Note: the PDK is modified. The flow below ran on ASAP7 with modified .lib files, in which the cells' delays, pin capacitances and power were randomly rescaled. The results are therefore not those of the original ASAP7. The other PDK files (.lef, .gds, wire RC) are unchanged.

--- src/rtl/siso_pkg.sv ---
`default_nettype none
// +--------------------------------------------------------------------+
// | siso_pkg : shared state type and index helpers for siso_seq_ctrl   |
// | Rev 1.0                                                            |
// +--------------------------------------------------------------------+
package siso_pkg;

  typedef enum logic [1:0] {
    IDLE  = 2'd0,
    CLEAR = 2'd1,
    SHIFT = 2'd2,
    DONE  = 2'd3
  } state_e;

  localparam int WIDTH_DEF = 8;
  localparam int DEPTH_DEF = 4;
  localparam int CNT_W     = $clog2(WIDTH_DEF + DEPTH_DEF + 1);

  function automatic int cnt_width(input int width, input int depth);
    return $clog2(width + depth + 1);
  endfunction

  // Word bit carried by serial slot 'slot' of the send/receive order.
  function automatic int bit_idx(input int slot, input int width, input bit msb_first);
    return msb_first ? (width - 1 - slot) : slot;
  endfunction

endpackage
`default_nettype wire

--- src/rtl/siso_bit_ctr.sv ---
`default_nettype none
// +--------------------------------------------------------------------+
// | siso_bit_ctr : saturating slot counter with drive/sample windows   |
// | Rev 1.0                                                            |
// +--------------------------------------------------------------------+
module siso_bit_ctr
  import siso_pkg::*;
#(
  parameter int WIDTH    = WIDTH_DEF,
  parameter int DEPTH    = DEPTH_DEF,
  parameter int CNT_BITS = CNT_W
) (
  input  logic                clk,
  input  logic                clr,
  input  logic                sclr_i,
  input  logic                en_i,
  output logic [CNT_BITS-1:0] cnt_o,
  output logic                tc_o,
  output logic                drive_en_o,
  output logic                sample_en_o
);

  localparam logic [CNT_BITS-1:0] LAST    = CNT_BITS'(WIDTH + DEPTH - 1);
  localparam logic [CNT_BITS-1:0] DRV_END = CNT_BITS'(WIDTH);
  localparam logic [CNT_BITS-1:0] SMP_LO  = CNT_BITS'(DEPTH);

  logic [CNT_BITS-1:0] cnt_q, cnt_d;

  // Holds at the terminal count instead of wrapping.
  always_comb begin
    cnt_d = cnt_q;
    if (sclr_i) begin
      cnt_d = '0;
    end else if (en_i && !tc_o) begin
      cnt_d = cnt_q + CNT_BITS'(1);
    end
  end

  always_ff @(posedge clk) begin
    if (!clr) begin
      cnt_q <= '0;
    end else begin
      cnt_q <= cnt_d;
    end
  end

  assign cnt_o       = cnt_q;
  assign tc_o        = (cnt_q == LAST);
  assign drive_en_o  = (cnt_q < DRV_END);
  assign sample_en_o = (cnt_q >= SMP_LO) && (cnt_q <= LAST);

endmodule
`default_nettype wire

--- src/rtl/siso_seq_ctrl.sv ---
`default_nettype none
// +--------------------------------------------------------------------+
// | siso_seq_ctrl : sends a word through a SISO chain and re-assembles |
// |                 it from the chain output. Rev 1.0                  |
// +--------------------------------------------------------------------+
module siso_seq_ctrl
  import siso_pkg::*;
#(
  parameter int WIDTH     = 8,
  parameter int DEPTH     = 4,
  parameter bit MSB_FIRST = 1'b1
) (
  input  logic             clk,
  input  logic             clr,
  input  logic             start_valid,
  output logic             start_ready,
  input  logic [WIDTH-1:0] tx_data,
  input  logic             abort,
  output logic             sr_d,
  output logic             sr_clr,
  input  logic             sr_q,
  output logic [WIDTH-1:0] rx_data,
  output logic             done,
  output logic             match,
  output logic             aborted,
  output logic             busy
);

  localparam int                  CNT_BITS = cnt_width(WIDTH, DEPTH);
  localparam logic [CNT_BITS-1:0] LAST_DRV = CNT_BITS'(WIDTH - 1);

  state_e              state_q, state_d;
  logic [WIDTH-1:0]    tx_q, tx_d, rx_sh_q, rx_sh_d, rx_q, rx_d;
  logic                sr_d_q, sr_d_d, done_q, done_d;
  logic                match_q, match_d, aborted_q, aborted_d;
  logic [CNT_BITS-1:0] cnt;
  logic                tc, drive_en, sample_en, in_shift, tx_bit;
  logic [WIDTH-1:0]    rx_mask, rx_bit;
  int                  nxt_idx, rx_idx;

  assign in_shift = (state_q == SHIFT);

  siso_bit_ctr #(
    .WIDTH    (WIDTH),
    .DEPTH    (DEPTH),
    .CNT_BITS (CNT_BITS)
  ) u_ctr (
    .clk         (clk),
    .clr         (clr),
    .sclr_i      (!in_shift),
    .en_i        (in_shift),
    .cnt_o       (cnt),
    .tc_o        (tc),
    .drive_en_o  (drive_en),
    .sample_en_o (sample_en)
  );

  // sr_d is registered, so it is loaded with the bit of the slot about to start.
  assign nxt_idx = bit_idx(in_shift ? int'(cnt) + 1 : 0, WIDTH, MSB_FIRST);
  assign tx_bit  = |(tx_q & (WIDTH'(1) << nxt_idx));
  assign rx_idx  = bit_idx(int'(cnt) - DEPTH, WIDTH, MSB_FIRST);
  assign rx_mask = WIDTH'(1) << rx_idx;
  assign rx_bit  = WIDTH'(sr_q) << rx_idx;

  always_comb begin
    state_d   = state_q;
    tx_d      = tx_q;
    rx_sh_d   = rx_sh_q;
    rx_d      = rx_q;
    match_d   = match_q;
    sr_d_d    = 1'b0;
    done_d    = 1'b0;
    aborted_d = 1'b0;
    unique case (state_q)
      IDLE: begin
        if (start_valid) begin
          tx_d    = tx_data;
          state_d = CLEAR;
        end
      end
      CLEAR: begin
        if (abort) begin
          aborted_d = 1'b1;
          state_d   = IDLE;
        end else begin
          sr_d_d  = tx_bit;
          state_d = SHIFT;
        end
      end
      SHIFT: begin
        if (abort) begin
          aborted_d = 1'b1;
          state_d   = IDLE;
        end else begin
          if (sample_en) begin
            rx_sh_d = (rx_sh_q & ~rx_mask) | rx_bit;
          end
          if (tc) begin
            state_d = DONE;
          end else if (drive_en && (cnt != LAST_DRV)) begin
            sr_d_d = tx_bit;
          end
        end
      end
      DONE: begin
        done_d  = 1'b1;
        rx_d    = rx_sh_q;
        match_d = (rx_sh_q == tx_q);
        state_d = IDLE;
      end
      default: state_d = IDLE;
    endcase
  end

  always_ff @(posedge clk) begin
    if (!clr) begin
      state_q   <= IDLE;
      tx_q      <= '0;
      rx_sh_q   <= '0;
      rx_q      <= '0;
      sr_d_q    <= 1'b0;
      done_q    <= 1'b0;
      match_q   <= 1'b0;
      aborted_q <= 1'b0;
    end else begin
      state_q   <= state_d;
      tx_q      <= tx_d;
      rx_sh_q   <= rx_sh_d;
      rx_q      <= rx_d;
      sr_d_q    <= sr_d_d;
      done_q    <= done_d;
      match_q   <= match_d;
      aborted_q <= aborted_d;
    end
  end

  assign start_ready = (state_q == IDLE);
  assign busy        = (state_q != IDLE);
  assign sr_clr      = (state_q == CLEAR) | ~clr;
  assign sr_d        = sr_d_q;
  assign rx_data     = rx_q;
  assign done        = done_q;
  assign match       = match_q;
  assign aborted     = aborted_q;

endmodule
`default_nettype wire

--- config.mk ---
export PLATFORM = asap7
export DESIGN_NAME = siso_seq_ctrl
export DESIGN_NICKNAME = d
export VERILOG_FILES = /design/src/rtl/siso_pkg.sv /design/src/rtl/siso_bit_ctr.sv /design/src/rtl/siso_seq_ctrl.sv
export SDC_FILE = /design/constraint.sdc
export NUM_CORES = 1
export LEC_CHECK = 0
export ABC_AREA = 1
export CAP_MARGIN = 20
export CELL_PAD_IN_SITES_DETAIL_PLACEMENT = 1
export CELL_PAD_IN_SITES_GLOBAL_PLACEMENT = 1
export CORE_ASPECT_RATIO = 1.1
export CORE_MARGIN = 2
export CORE_UTILIZATION = 45
export CORNER = TC
export CTS_CLUSTER_SIZE = 24
export DETAILED_ROUTE_END_ITERATION = 10
export DONT_BUFFER_PORTS = 1
export PLACE_DENSITY = 0.86
export SYNTH_ARGS = -nofsm -noshare
export SYNTH_HDL_FRONTEND = slang
export SYNTH_HIERARCHICAL = 1
export SYNTH_MINIMUM_KEEP_SIZE = 0
export SYNTH_SLANG_ARGS = --single-unit
export TC_NLDM_LIB_FILES = /design/modified/asap7sc7p5t_AO_RVT_TT_nldm_211120.lib /design/modified/asap7sc7p5t_INVBUF_RVT_TT_nldm_220122.lib /design/modified/asap7sc7p5t_OA_RVT_TT_nldm_211120.lib /design/modified/asap7sc7p5t_SIMPLE_RVT_TT_nldm_211120.lib /design/modified/asap7sc7p5t_SEQ_RVT_TT_nldm_220123.lib
--- constraint.sdc ---
# times in ps, capacitances in fF
create_clock -name clk -period 260 [get_ports clk]
set_input_delay 52 -clock clk [delete_from_list [all_inputs] [get_ports clk]]
set_output_delay 52 -clock clk [all_outputs]
set_load 1 [all_outputs]
--- asap7_excerpts/config.mk ---
# Some lines of asap7/config.mk
# A value set with ?= is a default, which the design's own settings replace.
export DONT_USE_CELLS          = *x1p*_ASAP7* *xp*_ASAP7*
export DONT_USE_CELLS          += SDF* ICG*
export PLACE_DENSITY ?= 0.60
export MIN_ROUTING_LAYER       ?= M2
export MIN_CLK_ROUTING_LAYER   ?= M4
export MAX_ROUTING_LAYER       ?= M7
--- asap7_excerpts/tech.lef ---
# Some lines of asap7/lef/asap7_tech_1x_201209.lef
LAYER M1
  TYPE ROUTING ;
  DIRECTION VERTICAL ;
  PITCH 0.036 ;
  WIDTH 0.018 ;
END M1
LAYER M2
  TYPE ROUTING ;
  DIRECTION HORIZONTAL ;
  WIDTH 0.018 ;
  PITCH 0.045 0.036 ;
END M2
LAYER M3
  TYPE ROUTING ;
  DIRECTION VERTICAL ;
  PITCH 0.036 ;
  WIDTH 0.018 ;
END M3
LAYER M4
  TYPE ROUTING ;
  DIRECTION HORIZONTAL ;
  PITCH 0.048 ;
  WIDTH 0.024 ;
END M4
LAYER M5
  TYPE ROUTING ;
  DIRECTION VERTICAL ;
  PITCH 0.048 ;
  WIDTH 0.024 ;
END M5
LAYER M6
  TYPE ROUTING ;
  DIRECTION HORIZONTAL ;
  PITCH 0.064 ;
  WIDTH 0.032 ;
END M6
LAYER M7
  TYPE ROUTING ;
  DIRECTION VERTICAL ;
  PITCH 0.064 ;
  WIDTH 0.032 ;
  TYPE ROUTING ;
  DIRECTION VERTICAL ;
END M7
# Some lines of asap7/lef/asap7sc7p5t_28_R_1x_220121a.lef
SITE asap7sc7p5t
  CLASS CORE ;
  SIZE 0.054 BY 0.270 ;
END asap7sc7p5t
--- asap7_excerpts/setRC.tcl ---
# Some lines of asap7/setRC.tcl
# Resistance in kohm and capacitance in fF, per um of wire. Final timing uses extracted values instead.
set_layer_rc -layer M2 -resistance 4.62311E-02 -capacitance 1.84542E-01
set_layer_rc -layer M3 -resistance 3.63251E-02 -capacitance 1.53955E-01
set_layer_rc -layer M4 -resistance 2.03083E-02 -capacitance 1.89434E-01
set_layer_rc -layer M5 -resistance 1.93005E-02 -capacitance 1.71593E-01
set_layer_rc -layer M6 -resistance 1.18619E-02 -capacitance 1.76146E-01
set_layer_rc -layer M7 -resistance 1.25311E-02 -capacitance 1.47030E-01
set_wire_rc -signal -resistance 3.23151E-02 -capacitance 1.73323E-01
set_wire_rc -clock -resistance 5.13971E-02 -capacitance 1.44549E-01
--- asap7_excerpts/modified/cells.lib ---
/* modified .lib: these are not the original PDK's values */
/* Excerpt of the modified library that the flow read. It holds, for a selection of cell families,
   the type with the most instances after synthesis (run 1). It also covers part of the worst setup
   path after synthesis (run 1). Some of that path's arcs have their delay table, with only the
   index points near the path's slews and loads. Of an arc's conditions, only those that set its
   delay on the path are kept. The other tables are samples, cut to their first index points. All
   files have the units and conditions of the first. Other cells, attributes and tables are omitted.
   */
/* /design/modified/asap7sc7p5t_AO_RVT_TT_nldm_211120.lib (modified) */
library (asap7sc7p5t_AO_RVT_TT_nldm_211120) {
  delay_model : table_lookup;
  capacitive_load_unit (1,ff);
  leakage_power_unit : "1pW";
  time_unit : "1ps";
  voltage_unit : "1V";
  nom_voltage : 0.7;
  lu_table_template (delay_template_7x7_x1) {
    variable_1 : input_net_transition;
    variable_2 : total_output_net_capacitance;
  }
  power_lut_template (power_template_7x7_x1) {
    variable_1 : input_transition_time;
    variable_2 : total_output_net_capacitance;
  }
  cell (AOI21x1_ASAP7_75t_R) {
    area : 0.11664;
    leakage_power () {
      value : 180.282;
    }
    pin (Y) {
      direction : output;
      function : "(!A1 * !B) + (!A2 * !B)";
      timing () {
        related_pin : "B";
        timing_sense : negative_unate;
        timing_type : combinational;
        when : "(A1 * !A2)";
        cell_rise (delay_template_7x7_x1) {
          index_1 ("5, 10, 20");
          index_2 ("0.36, 0.72");
          values ( \
            "5.89733, 6.88499", \
            "6.90415, 7.87525", \
            "8.76166, 9.97" \
          );
        }
      }
      internal_power () {
        related_pin : "B";
        when : "(!A1 * !A2)";
        rise_power (power_template_7x7_x1) {
          index_1 ("5, 10, 20");
          index_2 ("0.36, 0.72, 1.44");
          values ( \
            "0.27395, 0.278212, 0.283414", \
            "0.267745, 0.273047, 0.277843", \
            "0.267462, 0.267396, 0.26906" \
          );
        }
      }
    }
    pin (A1) {
      direction : input;
      capacitance : 1.31277;
    }
    pin (A2) {
      direction : input;
      capacitance : 1.13668;
    }
    pin (B) {
      direction : input;
      capacitance : 1.33856;
    }
  }
}
/* /design/modified/asap7sc7p5t_INVBUF_RVT_TT_nldm_220122.lib (modified) */
library (asap7sc7p5t_INVBUF_RVT_TT_nldm_211120) {
  lu_table_template (delay_template_7x7_x1) {
    variable_1 : input_net_transition;
    variable_2 : total_output_net_capacitance;
  }
  cell (BUFx2_ASAP7_75t_R) {
    area : 0.0729;
    leakage_power () {
      value : 155.526;
    }
    pin (Y) {
      direction : output;
      function : "A";
      timing () {
        related_pin : "A";
        timing_sense : positive_unate;
        timing_type : combinational;
        cell_rise (delay_template_7x7_x1) {
          index_1 ("5, 10, 20");
          index_2 ("1.44, 2.88, 5.76");
          values ( \
            "9.5979, 11.477, 14.8632", \
            "10.6054, 12.445, 15.8933", \
            "12.4363, 14.2884, 17.6597" \
          );
        }
      }
    }
    pin (A) {
      direction : input;
      capacitance : 0.646478;
    }
  }
  cell (INVx1_ASAP7_75t_R) {
    area : 0.04374;
    leakage_power () {
      value : 51.1588;
    }
    pin (Y) {
      direction : output;
      function : "!A";
    }
    pin (A) {
      direction : input;
      capacitance : 0.582732;
    }
  }
  cell (INVx4_ASAP7_75t_R) {
    area : 0.08748;
    pin (Y) {
      direction : output;
      function : "!A";
      timing () {
        related_pin : "A";
        timing_sense : negative_unate;
        timing_type : combinational;
        cell_rise (delay_template_7x7_x1) {
          index_1 ("10, 20, 40, 80");
          index_2 ("5.76, 11.52, 23.04");
          values ( \
            "6.44248, 9.7177, 16.3035", \
            "8.52127, 11.9486, 18.5253", \
            "11.5177, 15.9763, 22.8501", \
            "15.5711, 21.7943, 30.8131" \
          );
        }
      }
    }
    pin (A) {
      direction : input;
      capacitance : 2.19626;
    }
  }
}
/* /design/modified/asap7sc7p5t_OA_RVT_TT_nldm_211120.lib (modified) */
library (asap7sc7p5t_OA_RVT_TT_nldm_211120) {
  lu_table_template (delay_template_7x7_x1) {
    variable_1 : input_net_transition;
    variable_2 : total_output_net_capacitance;
  }
  cell (OAI21x1_ASAP7_75t_R) {
    area : 0.11664;
    leakage_power () {
      value : 232.541;
    }
    pin (Y) {
      direction : output;
      function : "(!A1 * !A2) + (!B)";
      timing () {
        related_pin : "A1";
        timing_sense : negative_unate;
        timing_type : combinational;
        cell_rise (delay_template_7x7_x1) {
          index_1 ("5, 10, 20");
          index_2 ("0.72, 1.44");
          values ( \
            "7.33544, 9.35879", \
            "8.41251, 10.4562", \
            "10.6466, 12.7963" \
          );
        }
      }
    }
    pin (A1) {
      direction : input;
      capacitance : 1.00116;
    }
    pin (A2) {
      direction : input;
      capacitance : 0.857247;
    }
    pin (B) {
      direction : input;
      capacitance : 1.12562;
    }
  }
}
/* /design/modified/asap7sc7p5t_SIMPLE_RVT_TT_nldm_211120.lib (modified) */
library (asap7sc7p5t_SIMPLE_RVT_TT_nldm_211120) {
  lu_table_template (delay_template_7x7_x1) {
    variable_1 : input_net_transition;
    variable_2 : total_output_net_capacitance;
  }
  power_lut_template (power_template_7x7_x1) {
    variable_1 : input_transition_time;
    variable_2 : total_output_net_capacitance;
  }
  cell (AND3x1_ASAP7_75t_R) {
    area : 0.08748;
    leakage_power () {
      value : 156.178;
    }
    pin (Y) {
      direction : output;
      function : "(A * B * C)";
      timing () {
        related_pin : "A";
        timing_sense : positive_unate;
        timing_type : combinational;
        cell_rise (delay_template_7x7_x1) {
          index_1 ("10, 20");
          index_2 ("1.44, 2.88");
          values ( \
            "26.2178, 32.4203", \
            "28.8912, 35.1547" \
          );
        }
      }
    }
    pin (A) {
      direction : input;
      capacitance : 0.619243;
    }
    pin (B) {
      direction : input;
      capacitance : 0.580666;
    }
    pin (C) {
      direction : input;
      capacitance : 0.579904;
    }
  }
  cell (NAND2x1_ASAP7_75t_R) {
    area : 0.08748;
    leakage_power () {
      value : 100.359;
    }
    pin (Y) {
      direction : output;
      function : "(!A) + (!B)";
      timing () {
        related_pin : "A";
        timing_sense : negative_unate;
        timing_type : combinational;
        cell_fall (delay_template_7x7_x1) {
          index_1 ("20, 40");
          index_2 ("0.72, 1.44");
          values ( \
            "7.12659, 8.8044", \
            "8.85901, 10.9271" \
          );
        }
      }
      internal_power () {
        related_pin : "B";
        rise_power (power_template_7x7_x1) {
          index_1 ("5, 10");
          index_2 ("0.72, 1.44");
          values ( \
            "0.211346, 0.219753", \
            "0.203031, 0.209618" \
          );
        }
      }
    }
    pin (A) {
      direction : input;
      capacitance : 1.03969;
    }
    pin (B) {
      direction : input;
      capacitance : 1.03985;
    }
  }
  cell (NOR2x1_ASAP7_75t_R) {
    area : 0.08748;
    leakage_power () {
      value : 86.1659;
    }
    pin (Y) {
      direction : output;
      function : "(!A * !B)";
    }
    pin (A) {
      direction : input;
      capacitance : 0.951292;
    }
    pin (B) {
      direction : input;
      capacitance : 0.966321;
    }
  }
  cell (NOR2x2_ASAP7_75t_R) {
    area : 0.1458;
    pin (Y) {
      direction : output;
      function : "(!A * !B)";
      timing () {
        related_pin : "A";
        timing_sense : negative_unate;
        timing_type : combinational;
        cell_fall (delay_template_7x7_x1) {
          index_1 ("40, 80");
          index_2 ("5.76, 11.52, 23.04");
          values ( \
            "27.154, 36.6578, 55.1425", \
            "36.6037, 49.2752, 69.0082" \
          );
        }
      }
    }
    pin (A) {
      direction : input;
      capacitance : 1.83425;
    }
    pin (B) {
      direction : input;
      capacitance : 1.94829;
    }
  }
  cell (OR3x1_ASAP7_75t_R) {
    area : 0.08748;
    leakage_power () {
      value : 93.8472;
    }
    pin (Y) {
      direction : output;
      function : "(A) + (B) + (C)";
      timing () {
        related_pin : "A";
        timing_sense : positive_unate;
        timing_type : combinational;
        cell_rise (delay_template_7x7_x1) {
          index_1 ("5, 10");
          index_2 ("0.72, 1.44");
          values ( \
            "7.05149, 8.67345", \
            "7.93961, 9.5585" \
          );
        }
      }
    }
    pin (A) {
      direction : input;
      capacitance : 0.615169;
    }
    pin (B) {
      direction : input;
      capacitance : 0.575184;
    }
    pin (C) {
      direction : input;
      capacitance : 0.575482;
    }
  }
  cell (XNOR2x2_ASAP7_75t_R) {
    area : 0.16038;
    leakage_power () {
      value : 439.959;
    }
    pin (Y) {
      direction : output;
      function : "(A * B) + (!A * !B)";
      timing () {
        related_pin : "A";
        timing_sense : positive_unate;
        timing_type : combinational;
        when : "B";
        cell_rise (delay_template_7x7_x1) {
          index_1 ("5, 10, 20");
          index_2 ("1.44, 2.88");
          values ( \
            "21.8972, 25.5927", \
            "23.0518, 26.7467", \
            "25.2998, 28.9825" \
          );
        }
      }
    }
    pin (A) {
      direction : input;
      capacitance : 1.15746;
    }
    pin (B) {
      direction : input;
      capacitance : 1.11901;
    }
  }
}
/* /design/modified/asap7sc7p5t_SEQ_RVT_TT_nldm_220123.lib (modified) */
library (asap7sc7p5t_SEQ_RVT_TT_nldm_220123) {
  lu_table_template (delay_template_7x7) {
    variable_1 : input_net_transition;
    variable_2 : total_output_net_capacitance;
  }
  power_lut_template (passive_power_template_7x1) {
    variable_1 : input_transition_time;
  }
  cell (DFFHQNx1_ASAP7_75t_R) {
    area : 0.2916;
    leakage_power () {
      value : 294.063;
    }
    pin (QN) {
      direction : output;
      function : "IQN";
      timing () {
        related_pin : "CLK";
        timing_sense : non_unate;
        timing_type : rising_edge;
        cell_rise (delay_template_7x7) {
          index_1 ("5, 10, 20");
          index_2 ("5.76, 11.52");
          values ( \
            "48.9117, 64.7469", \
            "50.0715, 65.9068", \
            "52.2556, 68.0908" \
          );
        }
      }
    }
    pin (CLK) {
      direction : input;
      capacitance : 0.574431;
      internal_power () {
        when : "(!D * !QN)";
        fall_power (passive_power_template_7x1) {
          index_1 ("5, 10, 20");
          values ( \
            "0.378732, 0.376467, 0.372574" \
          );
        }
      }
    }
    pin (D) {
      direction : input;
      capacitance : 0.676175;
    }
    ff (IQN,IQNN) {
      clocked_on : "CLK";
      next_state : "!D";
    }
  }
}
(results with the modified .lib)
### Yosys cells after proc, flatten, opt, wreduce, memory -nomap -nowiden

Index checks and enable logic that the tools add are counted.

* add/sub/neg operators: 5
* $mul: 0
* divide/modulo/power cells: 0
* $lt $le $gt $ge: 3
* eq/ne operators: 8
* shifts and indexed selects: 3
* muxes and demuxes: 13
* bitwise gates (word level): 7
* reduce and logical (&&, ||, !) cells: 13

Operators by type and width (number)
* << shifter 1 x 32 -> 8 bit, first input constant: 2
* << shifter 1 x 32 -> 8 bit: 1
* AND 8 bit: 2
* == test 8 bit: 1
* two-way mux 2 bit: 4
* inverter 8 bit: 1
* OR 8 bit: 1
* case mux 2 bit (4 select lines): 1
* AND reduction 2 bit: 4
* OR reduction 8 bit: 1
* two-way mux 1 bit: 6
* subtractor 3 x 5 -> 6 bit, first input constant: 1
* subtractor 4 x 5 -> 6 bit, first input constant: 1
* adder 4 x 1 -> 5 bit, second input constant: 1
* two-way mux 5 bit: 1
* subtractor 4 x 3 -> 5 bit, second input constant: 1
* adder 4 x 1 -> 4 bit, second input constant: 1
* == test 2 bit, second input constant: 2
* == test 4 bit, second input constant: 1
* >= comparator 4 x 3 -> 1 bit, second input constant: 1
* <= comparator 4 bit, second input constant: 1
* < comparator 4 bit, second input constant: 1
* != test 4 x 3 -> 1 bit, second input constant: 1
* logical AND 1 bit: 3
* 11 further kinds: 12

* bits in registers: 34
* bits in latches: 0
* RAM bits: 0
* memory bits (read-only): 0
* bits of input ports: 13
* output and inout port bits: 15
* word-level logic and storage cells: 61
* memories kept: 0

### Logic depth before layout (Yosys ltp)

Gate-level depths: netlist (run 1).

* word-level depth: 10
* depth in mapped cells: 9

### Modules after synthesis

The synthesis (run 1) kept the hierarchy.

By module, submodules not included
* siso_seq_ctrl: times used 1, cells each 193, area an instance 24.174 um2, seq. area each 8.748 um2
* siso_bit_ctr: times used 1, cells each 33, area an instance 3.966 um2, seq. area each 1.166 um2

### Worst setup path after synthesis (run 1)

OpenSTA, ideal clock, no wires.

* path type: register to register
* start: reg state_q[1]
* end: reg sr_d_q, in the netlist sr_d
* setup time: 12.4 ps
* arrival time: 147.5 ps
* setup slack: 100.2 ps
* cell stages (with the launch flop): 6
* buffers on the path: 0
* cell sequence: DFFHQNx1 NOR2x2 INVx4 AND3x1 NAND2x1 AOI21x1

* word-level cells in the longest chain between the ends: 10
* elaborated cells on any way between the ends: 12
* those cells by class: 1 x add/sub; 2 x eq/ne; 1 x shift; 6 x mux; 1 x bitwise; 1 x reduce/logical

RTL lines
* from (decl): line siso_seq_ctrl.sv:32 `state_e state_q, state_d;`
* from (signal assigned): line siso_seq_ctrl.sv:126 `state_q <= state_d;`
* == test 2 bit: line siso_seq_ctrl.sv:41, siso_seq_ctrl.sv:74
* two-way mux 5 bit: line siso_seq_ctrl.sv:59 `assign nxt_idx = bit_idx(in_shift ? int'(cnt) + 1 : 0, WIDTH, MSB_FIRST);`
* subtractor 3 x 5 -> 6 bit: line siso_pkg.sv:25 `return msb_first ? (width - 1 - slot) : slot;`
* << shifter 1 x 32 -> 8 bit: line siso_seq_ctrl.sv:60 `assign tx_bit = |(tx_q & (WIDTH'(1) << nxt_idx));`
* AND 8 bit: line siso_seq_ctrl.sv:60
* OR reduction 8 bit: line siso_seq_ctrl.sv:60
* two-way mux 1 bit: line siso_seq_ctrl.sv:100 `end else if (drive_en && (cnt != LAST_DRV)) begin`
* two-way mux 1 bit: line siso_seq_ctrl.sv:98 `if (tc) begin`
* two-way mux 1 bit: line siso_seq_ctrl.sv:91 `if (abort) begin`
* case mux 1 bit (2 select lines) *: line siso_seq_ctrl.sv:74 `unique case (state_q)`
* to (signal assigned): line siso_seq_ctrl.sv:130 `sr_d_q <= sr_d_d;`
* to (decl): line siso_seq_ctrl.sv:34 `logic sr_d_q, sr_d_d, done_q, done_d;`

Mark *: on every way between the ends. The rest lies on a longest branch, timed or not.
A chain may end at the register's enable or synchronous reset.

### Final worst setup path (run 1)

* start: reg state_q[0]
* end: out sr_clr

* word-level cells in the longest chain between the ends: 2

RTL lines
* == test 2 x 1 -> 1 bit: line siso_seq_ctrl.sv:139 `assign sr_clr = (state_q == CLEAR) | ~clr;`
* OR 1 bit: line siso_seq_ctrl.sv:139
* to (decl): line siso_seq_ctrl.sv:20 `output logic sr_clr,`

No other way between the ends.

### Cells and area after synthesis (run 1), for the excerpt's cell types

Instances and area
* DFFHQNx1: number 34, area 9.914 um2
* INVx1: number 30, area 1.312 um2
* NAND2x1: number 28, area 2.449 um2
* AOI21x1: number 24, area 2.799 um2
* OR3x1: number 17, area 1.487 um2
* OAI21x1: number 11, area 1.283 um2
* BUFx2: number 10, area 0.729 um2
* XNOR2x2: number 6, area 0.962 um2
* INVx4: number 4, area 0.350 um2
* NOR2x1: number 2, area 0.175 um2
* NOR2x2: number 1, area 0.146 um2
* AND3x1: number 1, area 0.087 um2
* other types (17): number 58, area 6.444 um2
* total: number 226, area 28.139 um2

### Worst setup path after synthesis (run 1), arc by arc

OpenSTA, ideal clock, no wires.

* path type: register to register
* launch clock arrival: 0.0 ps

Arcs
* DFFHQNx1: pins CLK->QN, transitions rise->rise, input slew 0.0 ps, load capacitance 7.61 fF, cell delay 52.8 ps
* NOR2x2: pins A->Y, transitions rise->fall, input slew 51.0 ps, load capacitance 7.36 fF, cell delay 32.6 ps
* INVx4: pins A->Y, transitions fall->rise, input slew 37.0 ps, load capacitance 10.27 fF, cell delay 14.4 ps
* AND3x1: pins A->Y, transitions rise->rise, input slew 17.5 ps, load capacitance 2.08 fF, cell delay 31.0 ps
* NAND2x1: pins A->Y, transitions rise->fall, input slew 23.5 ps, load capacitance 1.34 fF, cell delay 8.9 ps
* AOI21x1: pins B->Y, transitions fall->rise, input slew 9.2 ps, load capacitance 0.68 fF, cell delay 7.6 ps

* arrival time: 147.5 ps
* required time: 247.6 ps
* setup slack: 100.2 ps

(results with the modified .lib)
==> impl_results.md, run 1 <==
- Status: completed
- Fmax: 5.35 GHz
- Sequential share of the synthesized area: 0.352
- Number of global-route vias before repair: 1740
- Post-CTS sizing: 0
- Critical path buffer and inverter count: 1
- Xor and xnor area share after synthesis: 0.0518
- Post-synthesis adder-cell area fraction: 0
- CP Max Fanout: 6
- Min-Delay Path Class: in2reg
- CP startpoint kind: flop
- Iteration count of the initial detailed-routing pass: 2
- Layout area overhead: 4.41%
- Fraction of layout cells with a size suffix above 1: 0.222
- Compound-Gate Fraction of Synth Area: 0.256
- Starting Density: 0.466
- Die ar.: 142 um^2
- TritonCTS Sinks: 34
- Syn Nets: 239
- Slew HR: 0.601
- Leakage: 31.6 nW
- Final Max Slew Viols: 0
- Post-CTS setup buffer count: 0
- # DRC: 0
- Most frequent cells in the layout: DFFHQNx1, INVx1, NAND2x1
- Via Count: 1745
- Worst-case vdd ir drop: 1.85 mV
- Final hold violation count: 0
- Main combinational cell family by area after synthesis: compound AO/OA/AOI/OAI gates
- CTS tree: built
- # fillers: 417
- Syn Area/Cell: 0.125 um^2
- Grt ovf: 0
- RSZ-0062 raised after global routing: false
- Hold buffers post-CTS: 0
- Die Height: 12.3 um
- Post-route antenna net violation count: 0
- Setup TNS: 0 ps
- Clk root buf: BUFx2
- Global Route Usage Sum: 0.0462
- Final worst path period need: 187 ps
- Pin count of the biggest net entering global routing: 21
- Crit path kind: reg2out
- Clock latency on the worst-skew pair: 30 ps
- Nets: 233
- Max clock buf depth: 2
- Clock Skews: 2.67 ps
- Via/cell ratio: 6.21
- Worst path max stage delay: 59 ps
- # rows: 30
- Async set-reset flop share out of synthesis: 0
- Reg clk slew, reported paths: 20 ps
- Die X: 11.5 um
- #FFs+latches synth: 34
- TritonCTS Buffers: 5
- DR iter-0 viols: 32
- Global-route wire length before repair: 847 um
- Post-Synthesis Cells: 226
- Simple-gate share of the synthesized area: 0.231
- Clock H-tree levels: 2
- Distinct cells, synth: 29
- Port Buffer Count: 0
- DR WL/cell: 1.85 um
- Crit path cell chain: INVx1 > NAND2x1 > NAND2x1
- DP HPWL: 434 um
- P per Cell Area: 8190 nW/um^2
- Routability cong.: 0.561
- Setup violations, final: 0
- Mapped cell area: 28.1 um^2
- Most common flop cell mapped by yosys: DFFHQNx1
- Post-placement cell count: 273
- Worst Path Arrival: 135 ps
- Routed Wire Length: 521 um
- Final Non-Filler Cells: 281
- Final Power: 0.000240 W
- IO Pins: 28
- Ys Warns: 33
- Tcrit/Tclk final: 0.719
- CP delay by family, top: flip-flops
- Max_cap viols: 0
- # diodes: 0
- Worst EP required: 208 ps
- Core Area: 60.4 um^2
- Slowest cell on the critical path: DFFHQNx1
- Worst setup EP type: output port
- Most common cell on crit path: NAND2x1
- Worst Tran Pin Value: 128 ps
- Most common cell after layout, fill and taps aside: DFFHQNx1
## synth_stat cells, types with 4 or more instances
library cell | number | share of area
OA211x2 | 8 | 0.033
OAI21x1 | 11 | 0.046
AOI21x1 | 24 | 0.099
INVx1 | 30 | 0.047
XNOR2x2 | 6 | 0.034
OR3x1 | 17 | 0.053
OR4x1 | 5 | 0.018
AO21x1 | 12 | 0.037
NAND2x1 | 28 | 0.087
NAND2x2 | 5 | 0.026
OA21x2 | 8 | 0.029
DFFHQNx1 | 34 | 0.35
INVx4 | 4 | 0.012
BUFx2 | 10 | 0.026
## path summary, 6_finish.rpt
check              from          to  slack, ps  cells after the start
max          state_q[0]      sr_clr         73                      3
min               abort  state_q[1]         19                      1
max reg2reg  state_q[1]        sr_d         92                      5
min reg2reg  rx_data[2]  rx_data[2]         34                      1
## registers in the layout (all words and copies together) (netlist names)
name         count
aborted          1
done             1
match            1
rx_data          8
rx_sh_q          8
sr_d             1
state_q          2
tx_q             8
u_ctr/cnt_o      4
## worst register-to-register path, stage delays in order (launching register included)
cell and delay, ps:
DFFHQNx1 59, NOR2x2 36, INVx4 16, AND3x1 33, NAND2x1 10, AOI21x1 8
## report_power, final
group / internal [W] / leakage (nW) / switching [W]
Sequential: 0.000107 / 9.62 / 0.00000813
Clock: 0.0000232 / 0.542 / 0.0000596
Combinational: 0.0000203 / 21.5 / 0.0000221
## layout make-up
cell class	count	area (um^2)	share of cell area
multi-input cells	140	15.1	0.516
clock inverters	3	0.175	0.00596
clock buffers	5	0.365	0.0124
flip-flops and latches	34	9.91	0.337
inverters	39	2.03	0.0690
well taps	60	1.75	0.0596
## cell families after synthesis
kind of cell / count (synthesis)
xor gates and xnor gates: 9
AOI/OAI and AO/OA: 65
DFF: 34
and+or+nand+nor: 66
buffers and inverters: 52
## metal layers
layer | routed length (um) | global-route usage | vias to the layer above | part of all wire
M7 | 0 | 0 | - | 0
M6 | 0 | 0 | 0 | 0
M5 | 27 | 0.0209 | 0 | 0.052
M4 | 33 | 0.0187 | 24 | 0.063
M3 | 259 | 0.0955 | 54 | 0.50
M2 | 201 | 0.0891 | 949 | 0.39
M1 | - | - | 718 | -
## stage by stage
step	instance area, um^2	utilization	hold slack, ps	worst slack, ps
after CTS	29.4	0.487	17.3	72.0
after detailed placement	28.8	0.478	35.0	89.4
after floorplan	28.1	-	33.9	100
after global routing	29.4	0.487	17.4	67.5
final	29.4	0.487	19.1	73.1
after global placement	28.8	0.478	34.8	94.4
Power figures use the tool's default switching activity.
==> run 2, diff against run 1 <==
==> constraint.sdc (replaced) <==
# times in ps, capacitances in fF
create_clock -name clk -period 190 [get_ports clk]
set_input_delay 38 -clock clk [delete_from_list [all_inputs] [get_ports clk]]
set_output_delay 38 -clock clk [all_outputs]
set_load 1 [all_outputs]
(results with the modified .lib)
==> run 2 against run 1 <==
Power rose by 38%. Clock skew fell by 0.060 ps. Global-route usage barely moved. Final cell count rose by 0.71%. Worst hold slack got worse by 15 ps. Sequential power rose by 37%. Clock power rose by 39%. Sequential share of layout area fell by 0.20 points. Setup slack got worse by 57 ps. Critical path type unchanged. Largest cell class unchanged.
==> impl_results.md, run 2 (synthesized netlist as in run 1, its figures left out) <==
- Setup TNS: 0 ps (unchanged)
- TritonCTS Sinks: 34 (unchanged)
- Clock Skews: 2.61 ps (-0.0598 ps)
- Die Height: 12.3 um (unchanged)
- Global-route wire length before repair: 843 um (-0.47%)
- Routability cong.: 0.540 (-3.7%)
- Worst path max stage delay: 60 ps (about the same)
- Crit path kind: reg2out
- # fillers: 421 (+0.96%)
- Fmax: 5.76 GHz
- Number of global-route vias before repair: 1741 (+0.057%)
- DR WL/cell: 1.86 um (about the same)
- CP Max Fanout: 6 (unchanged)
- Area occupied by multi-input gates: 15.1 um^2 (unchanged)
- RSZ-0062 raised after global routing: false
- # diodes: 0 (unchanged)
- Global Route Usage Sum: 0.0464 (+0.000239)
- Die X: 11.5 um (unchanged)
- Hold Slack: 4.57 ps (-14.5 ps)
- Hold buffers post-CTS: 0 (unchanged)
- Nets: 235 (+0.86%)
- Most common cell after layout, fill and taps aside: DFFHQNx1
- Tcrit/Tclk final: 0.914
- Status: completed
- Grt ovf: 0 (unchanged)
- Post-CTS setup buffer count: 0 (unchanged)
- Max_cap viols: 0 (unchanged)
- Slew HR: 0.672 (+0.0707)
- Crit path cell chain: INVx1 > NAND2x1 > NAND2x1
- P per Cell Area: 11200 nW/um^2 (+37%)
- Via Count: 1751 (+0.34%)
- Clock H-tree levels: 2 (unchanged)
- Worst setup EP type: output port
- Via/cell ratio: 6.19 (-0.37%)
- Post-CTS sizing: 0 (unchanged)
- Most frequent cells in the layout: DFFHQNx1, INVx1, NAND2x1
- Routed Wire Length: 525 um (+0.77%)
- Leakage: 32.0 nW (+1.1%)
- Critical path buffer and inverter count: 1 (unchanged)
- Worst Tran Pin Value: 105 ps (-22.6 ps)
- Setup violations, final: 0 (unchanged)
- CP startpoint kind: flop
- Max clock buf depth: 2 (unchanged)
- IO Pins: 28 (unchanged)
- DR iter-0 viols: 65 (+100%)
- Starting Density: 0.466 (unchanged)
- Worst Path Arrival: 136 ps (about the same)
- Die ar.: 142 um^2 (unchanged)
- Iteration count of the initial detailed-routing pass: 2 (unchanged)
- DP HPWL: 431 um (-0.51%)
- Storage cell area: 9.91 um^2 (unchanged)
- CP delay by family, top: flip-flops
- Min-Delay Path Class: in2reg
- Reg clk slew, reported paths: 21 ps (about the same)
- Layout area overhead: 5.03%
- Final Max Slew Viols: 0 (unchanged)
- # rows: 30 (unchanged)
- Slowest cell on the critical path: DFFHQNx1
- Final hold violation count: 0 (unchanged)
- Most common cell on crit path: NAND2x1
- Port Buffer Count: 0 (unchanged)
- Clock latency on the worst-skew pair: 29 ps (about the same)
- Worst-case vdd ir drop: 2.17 mV (+17%)
- TritonCTS Buffers: 5 (unchanged)
- Clk root buf: BUFx2
- Final worst path period need: 174 ps
- Post-route antenna net violation count: 0 (unchanged)
- Fraction of layout cells with a size suffix above 1: 0.229 (+0.00698)
- # DRC: 0 (unchanged)
- Pin count of the biggest net entering global routing: 18 (-14%)
- Core Area: 60.4 um^2 (unchanged)
- CTS tree: built
- R2R Setup Slk: 27 ps (-65 ps)
- Worst EP required: 152 ps (-56 ps)
## run 2: stage by stage
stage / total power, W / cell area (um^2) / util / std cells / setup slack (ps)
after floorplan: 0.000224 / 28.1 / - / 226 / 30.2
after global placement: 0.000221 / 29.0 / 0.481 / 275 / 31.5
after detailed placement: 0.000222 / 29.0 / 0.481 / 275 / 28.6
after CTS: 0.000333 / 29.6 / 0.490 / 283 / 15.3
after global routing: 0.000342 / 29.6 / 0.490 / 283 / 10.1
final: 0.000331 / 29.6 / 0.490 / 283 / 16.4
## run 2: power by group
| part | switching [W] | internal [W] |
|---|---|---|
| registers | 0.0000114 | 0.000146 |
| logic | 0.0000301 | 0.0000283 |
| clock network | 0.0000831 | 0.0000318 |
| total | 0.000125 | 0.000207 |
## run 2: routing by layer
| layer | wire length (um) | part of all wire | GRT usage |
|---|---|---|---|
| M2 | 202 | 0.38 | 0.0885 |
| M3 | 262 | 0.50 | 0.0981 |
| M4 | 31 | 0.059 | 0.0184 |
| M5 | 28 | 0.053 | 0.0197 |
| M6 | 0 | 0 | 0 |
| M7 | 0 | 0 | 0 |
## run 2: area by class of cell
type / instances / share of cell area
well taps: 60 / 0.0592
flip-flops and latches: 34 / 0.335
multi-input cells: 140 / 0.513
repair buffers: 2 / 0.00592
clock inverters: 3 / 0.00592
inverters: 39 / 0.0686
clock buffers: 5 / 0.0123
## run 2: final timing paths
check                                   to       start  cells past startpoint
worst min register to register  rx_data[7]  rx_data[7]                      1
worst max-delay path                sr_clr  state_q[0]                      3
worst min-delay path            state_q[1]       abort                      1
worst max register to register  rx_sh_q[6]  state_q[1]                      6
==> run 3, diff against run 2 <==
--- a/config.mk
+++ b/config.mk
@@ -9,7 +9,7 @@
 export CAP_MARGIN = 20
 export CELL_PAD_IN_SITES_DETAIL_PLACEMENT = 1
 export CELL_PAD_IN_SITES_GLOBAL_PLACEMENT = 1
-export CORE_ASPECT_RATIO = 1.1
+export CORE_ASPECT_RATIO = 1.5
 export CORE_MARGIN = 2
 export CORE_UTILIZATION = 45
 export CORNER = TC
(results with the modified .lib)
==> run 3 against run 2 <==
Routed wire length down 1.7%. Worst hold slack better by 1.5 ps. Clock skew is 0.98 ps higher. Final cell count increased by 3.9%. Clock-buffer cell count stayed put. Final area up 2.3%. Critical path depth did not move. Register-to-register slack got worse by 2 ps. Critical path type unchanged. Critical endpoint unchanged. Highest routed layer unchanged.
==> impl_results.md, run 3 (synthesized netlist as in run 1, its figures left out) <==
- Status: completed
- Reg2Reg Depth: 6 (unchanged)
- Via/cell ratio: 5.98 (-3.4%)
- Via Count: 1758 (+0.40%)
- Worst setup EP type: output port
- Post-Route Utilization: 0.502 (+0.0126)
- Post-route antenna net violation count: 0 (unchanged)
- Worst Path Arrival: 136 ps (about the same)
- Clk root buf: BUFx2
- Worst-case vdd ir drop: 3.44 mV (+59%)
- TritonCTS Buffers: 5 (unchanged)
- Max clock buf depth: 2 (unchanged)
- Worst Tran Pin Value: 104 ps (-0.984 ps)
- M4 Routed Length: 27 um (-13%)
- CP endpoint: sr_clr
- Setup TNS: 0 ps (unchanged)
- TritonCTS Sinks: 34 (unchanged)
- Die ar.: 143 um^2 (+0.87%)
- Final Max Slew Viols: 0 (unchanged)
- Clock Skews: 3.58 ps (+0.976 ps)
- Storage cell area: 9.91 um^2 (unchanged)
- Global Route Usage Sum: 0.0444 (-0.00202)
- DR WL/cell: 1.76 um (-5.4%)
- Worst reg2reg path startpoint: state_q[1]
- R2R Setup Slk: 24 ps (-2 ps)
- Final hold violation count: 0 (unchanged)
- Die X: 10.5 um (-9.4%)
- Area occupied by multi-input gates: 15.1 um^2 (unchanged)
- Min-Delay Path Class: in2reg
- # diodes: 0 (unchanged)
- Core Area: 60.2 um^2 (-0.24%)
- Most frequent cells in the layout: DFFHQNx1, INVx1, NAND2x1
- Fmax: 5.75 GHz (-0.14%)
- CP Launch Point: state_q[0]
- Nets: 236 (+0.43%)
- Final Power: 0.000345 W (+4.1%)
- # DRC: 0 (unchanged)
- Die Height: 13.7 um (+11%)
- Crit path kind: reg2out
- IO Pins: 28 (unchanged)
- Worst EP required: 152 ps (about the same)
- Final worst path period need: 174 ps (+0.246 ps)
- M3 wire length: 292 um (+11%)
- P per Cell Area: 11400 nW/um^2 (+1.7%)
- Layout area overhead: 7.46%
- CP Max Fanout: 6 (unchanged)
- Clock latency on the worst-skew pair: 32 ps (+2 ps)
- RR Endpoint: rx_sh_q[6]
- Most common cell after layout, fill and taps aside: DFFHQNx1
- Pin count of the biggest net entering global routing: 18 (unchanged)
- Iteration count of the initial detailed-routing pass: 2 (unchanged)
- M2 WL: 167 um (-17%)
- Post-CTS sizing: 0 (unchanged)
- Starting Density: 0.467 (+0.00113)
- Fraction of layout cells with a size suffix above 1: 0.237 (+0.00791)
- Tcrit/Tclk final: 0.915 (+0.00130)
- DP Area: 29.3 um^2 (+1.0%)
- Grt ovf: 0 (unchanged)
- Slew HR: 0.675 (+0.00307)
- Hold Slack: 6.02 ps (+1.45 ps)
- # fillers: 426 (+1.2%)
- Post-route cell area: 30.2 um^2 (+2.3%)
- CTS tree: built
- Reg clk slew, reported paths: 24 ps (+3 ps)
- RSZ-0062 raised after global routing: false
- Routed Wire Length: 516 um (-1.7%)
- Global-route wire length before repair: 821 um (-2.6%)
- Clock H-tree levels: 2 (unchanged)
- DP HPWL: 427 um (-1.0%)
- Max_cap viols: 0 (unchanged)
- Setup violations, final: 0 (unchanged)
- Number of global-route vias before repair: 1746 (+0.29%)
- DR iter-0 viols: 6 (-91%)
- Leakage: 32.2 nW (+0.85%)
- CP startpoint kind: flop
- Port Buffer Count: 0 (unchanged)
- # rows: 35 (+17%)
- Routability cong.: 0.498 (-7.8%)
[run 3: changes by cell type in the layout (fill, tap and decap cells not counted), sizes merged]
cell	delta
BUF	+1
CKINVDC	+1
INV	-1
[run 3: cell type report]
cell class | count | share of cell area
Sequential cell | 34 | 0.328
Timing Repair Buffer | 3 | 0.00820
Clock buffer | 5 | 0.0121
Multi-Input combinational cell | 140 | 0.501
Inverter | 39 | 0.0670
Clock inverter | 3 | 0.0164
Tap cell | 70 | 0.0675
[run 3: power by group]
| group | leakage, nW | internal [W] | switching (W) | total (W) |
|---|---|---|---|---|
| Clock | 0.736 | 0.0000352 | 0.0000931 | 0.000128 |
| Sequential | 9.62 | 0.000146 | 0.0000113 | 0.000157 |
| Combinational | 21.9 | 0.0000286 | 0.0000304 | 0.0000590 |
[run 3: through the flow]
step | worst slack [ps] | std cells
6_report | 16.2 | 294
5_1_grt | 8.41 | 294
4_1_cts | 14.8 | 293
3_5_place_dp | 28.4 | 285
3_3_place_gp | 32.2 | 285
2_1_floorplan | 30.2 | 226
[run 3: timing repair]
| action | 4_1_cts | 5_1_grt |
|---|---|---|
| hold buffers | 0 | 1 |
| hold endpoints to repair | 0 | 1 |
| setup buffers | 0 | 0 |
[run 3: worst max-delay path, cell delays in order, from the launching register on]
cell	delay, ps
DFFHQNx1	60
INVx1	17
NAND2x1	17
NAND2x1	9
[run 3: routing by layer]
| layer | up-vias | global-route usage | part of all wire |
|---|---|---|---|
| M7 | - | 0 | 0 |
| M6 | 0 | 0 | 0 |
| M5 | 0 | 0.0228 | 0.058 |
| M4 | 23 | 0.0168 | 0.052 |
| M3 | 46 | 0.103 | 0.57 |
| M2 | 965 | 0.0713 | 0.32 |
| M1 | 724 | - | - |
[run 3: worst min-delay path by stage]
stage                          start         end  slack [ps]  cells past startpoint
after floorplan           rx_data[0]  rx_data[0]          34                      1
after global placement    rx_data[2]  rx_data[2]          35                      1
after detailed placement  rx_data[5]  rx_data[5]          35                      1
after CTS                      abort  state_q[1]         0.5                      1
after global routing           abort     aborted           4                      2
final                          abort     aborted           6                      2
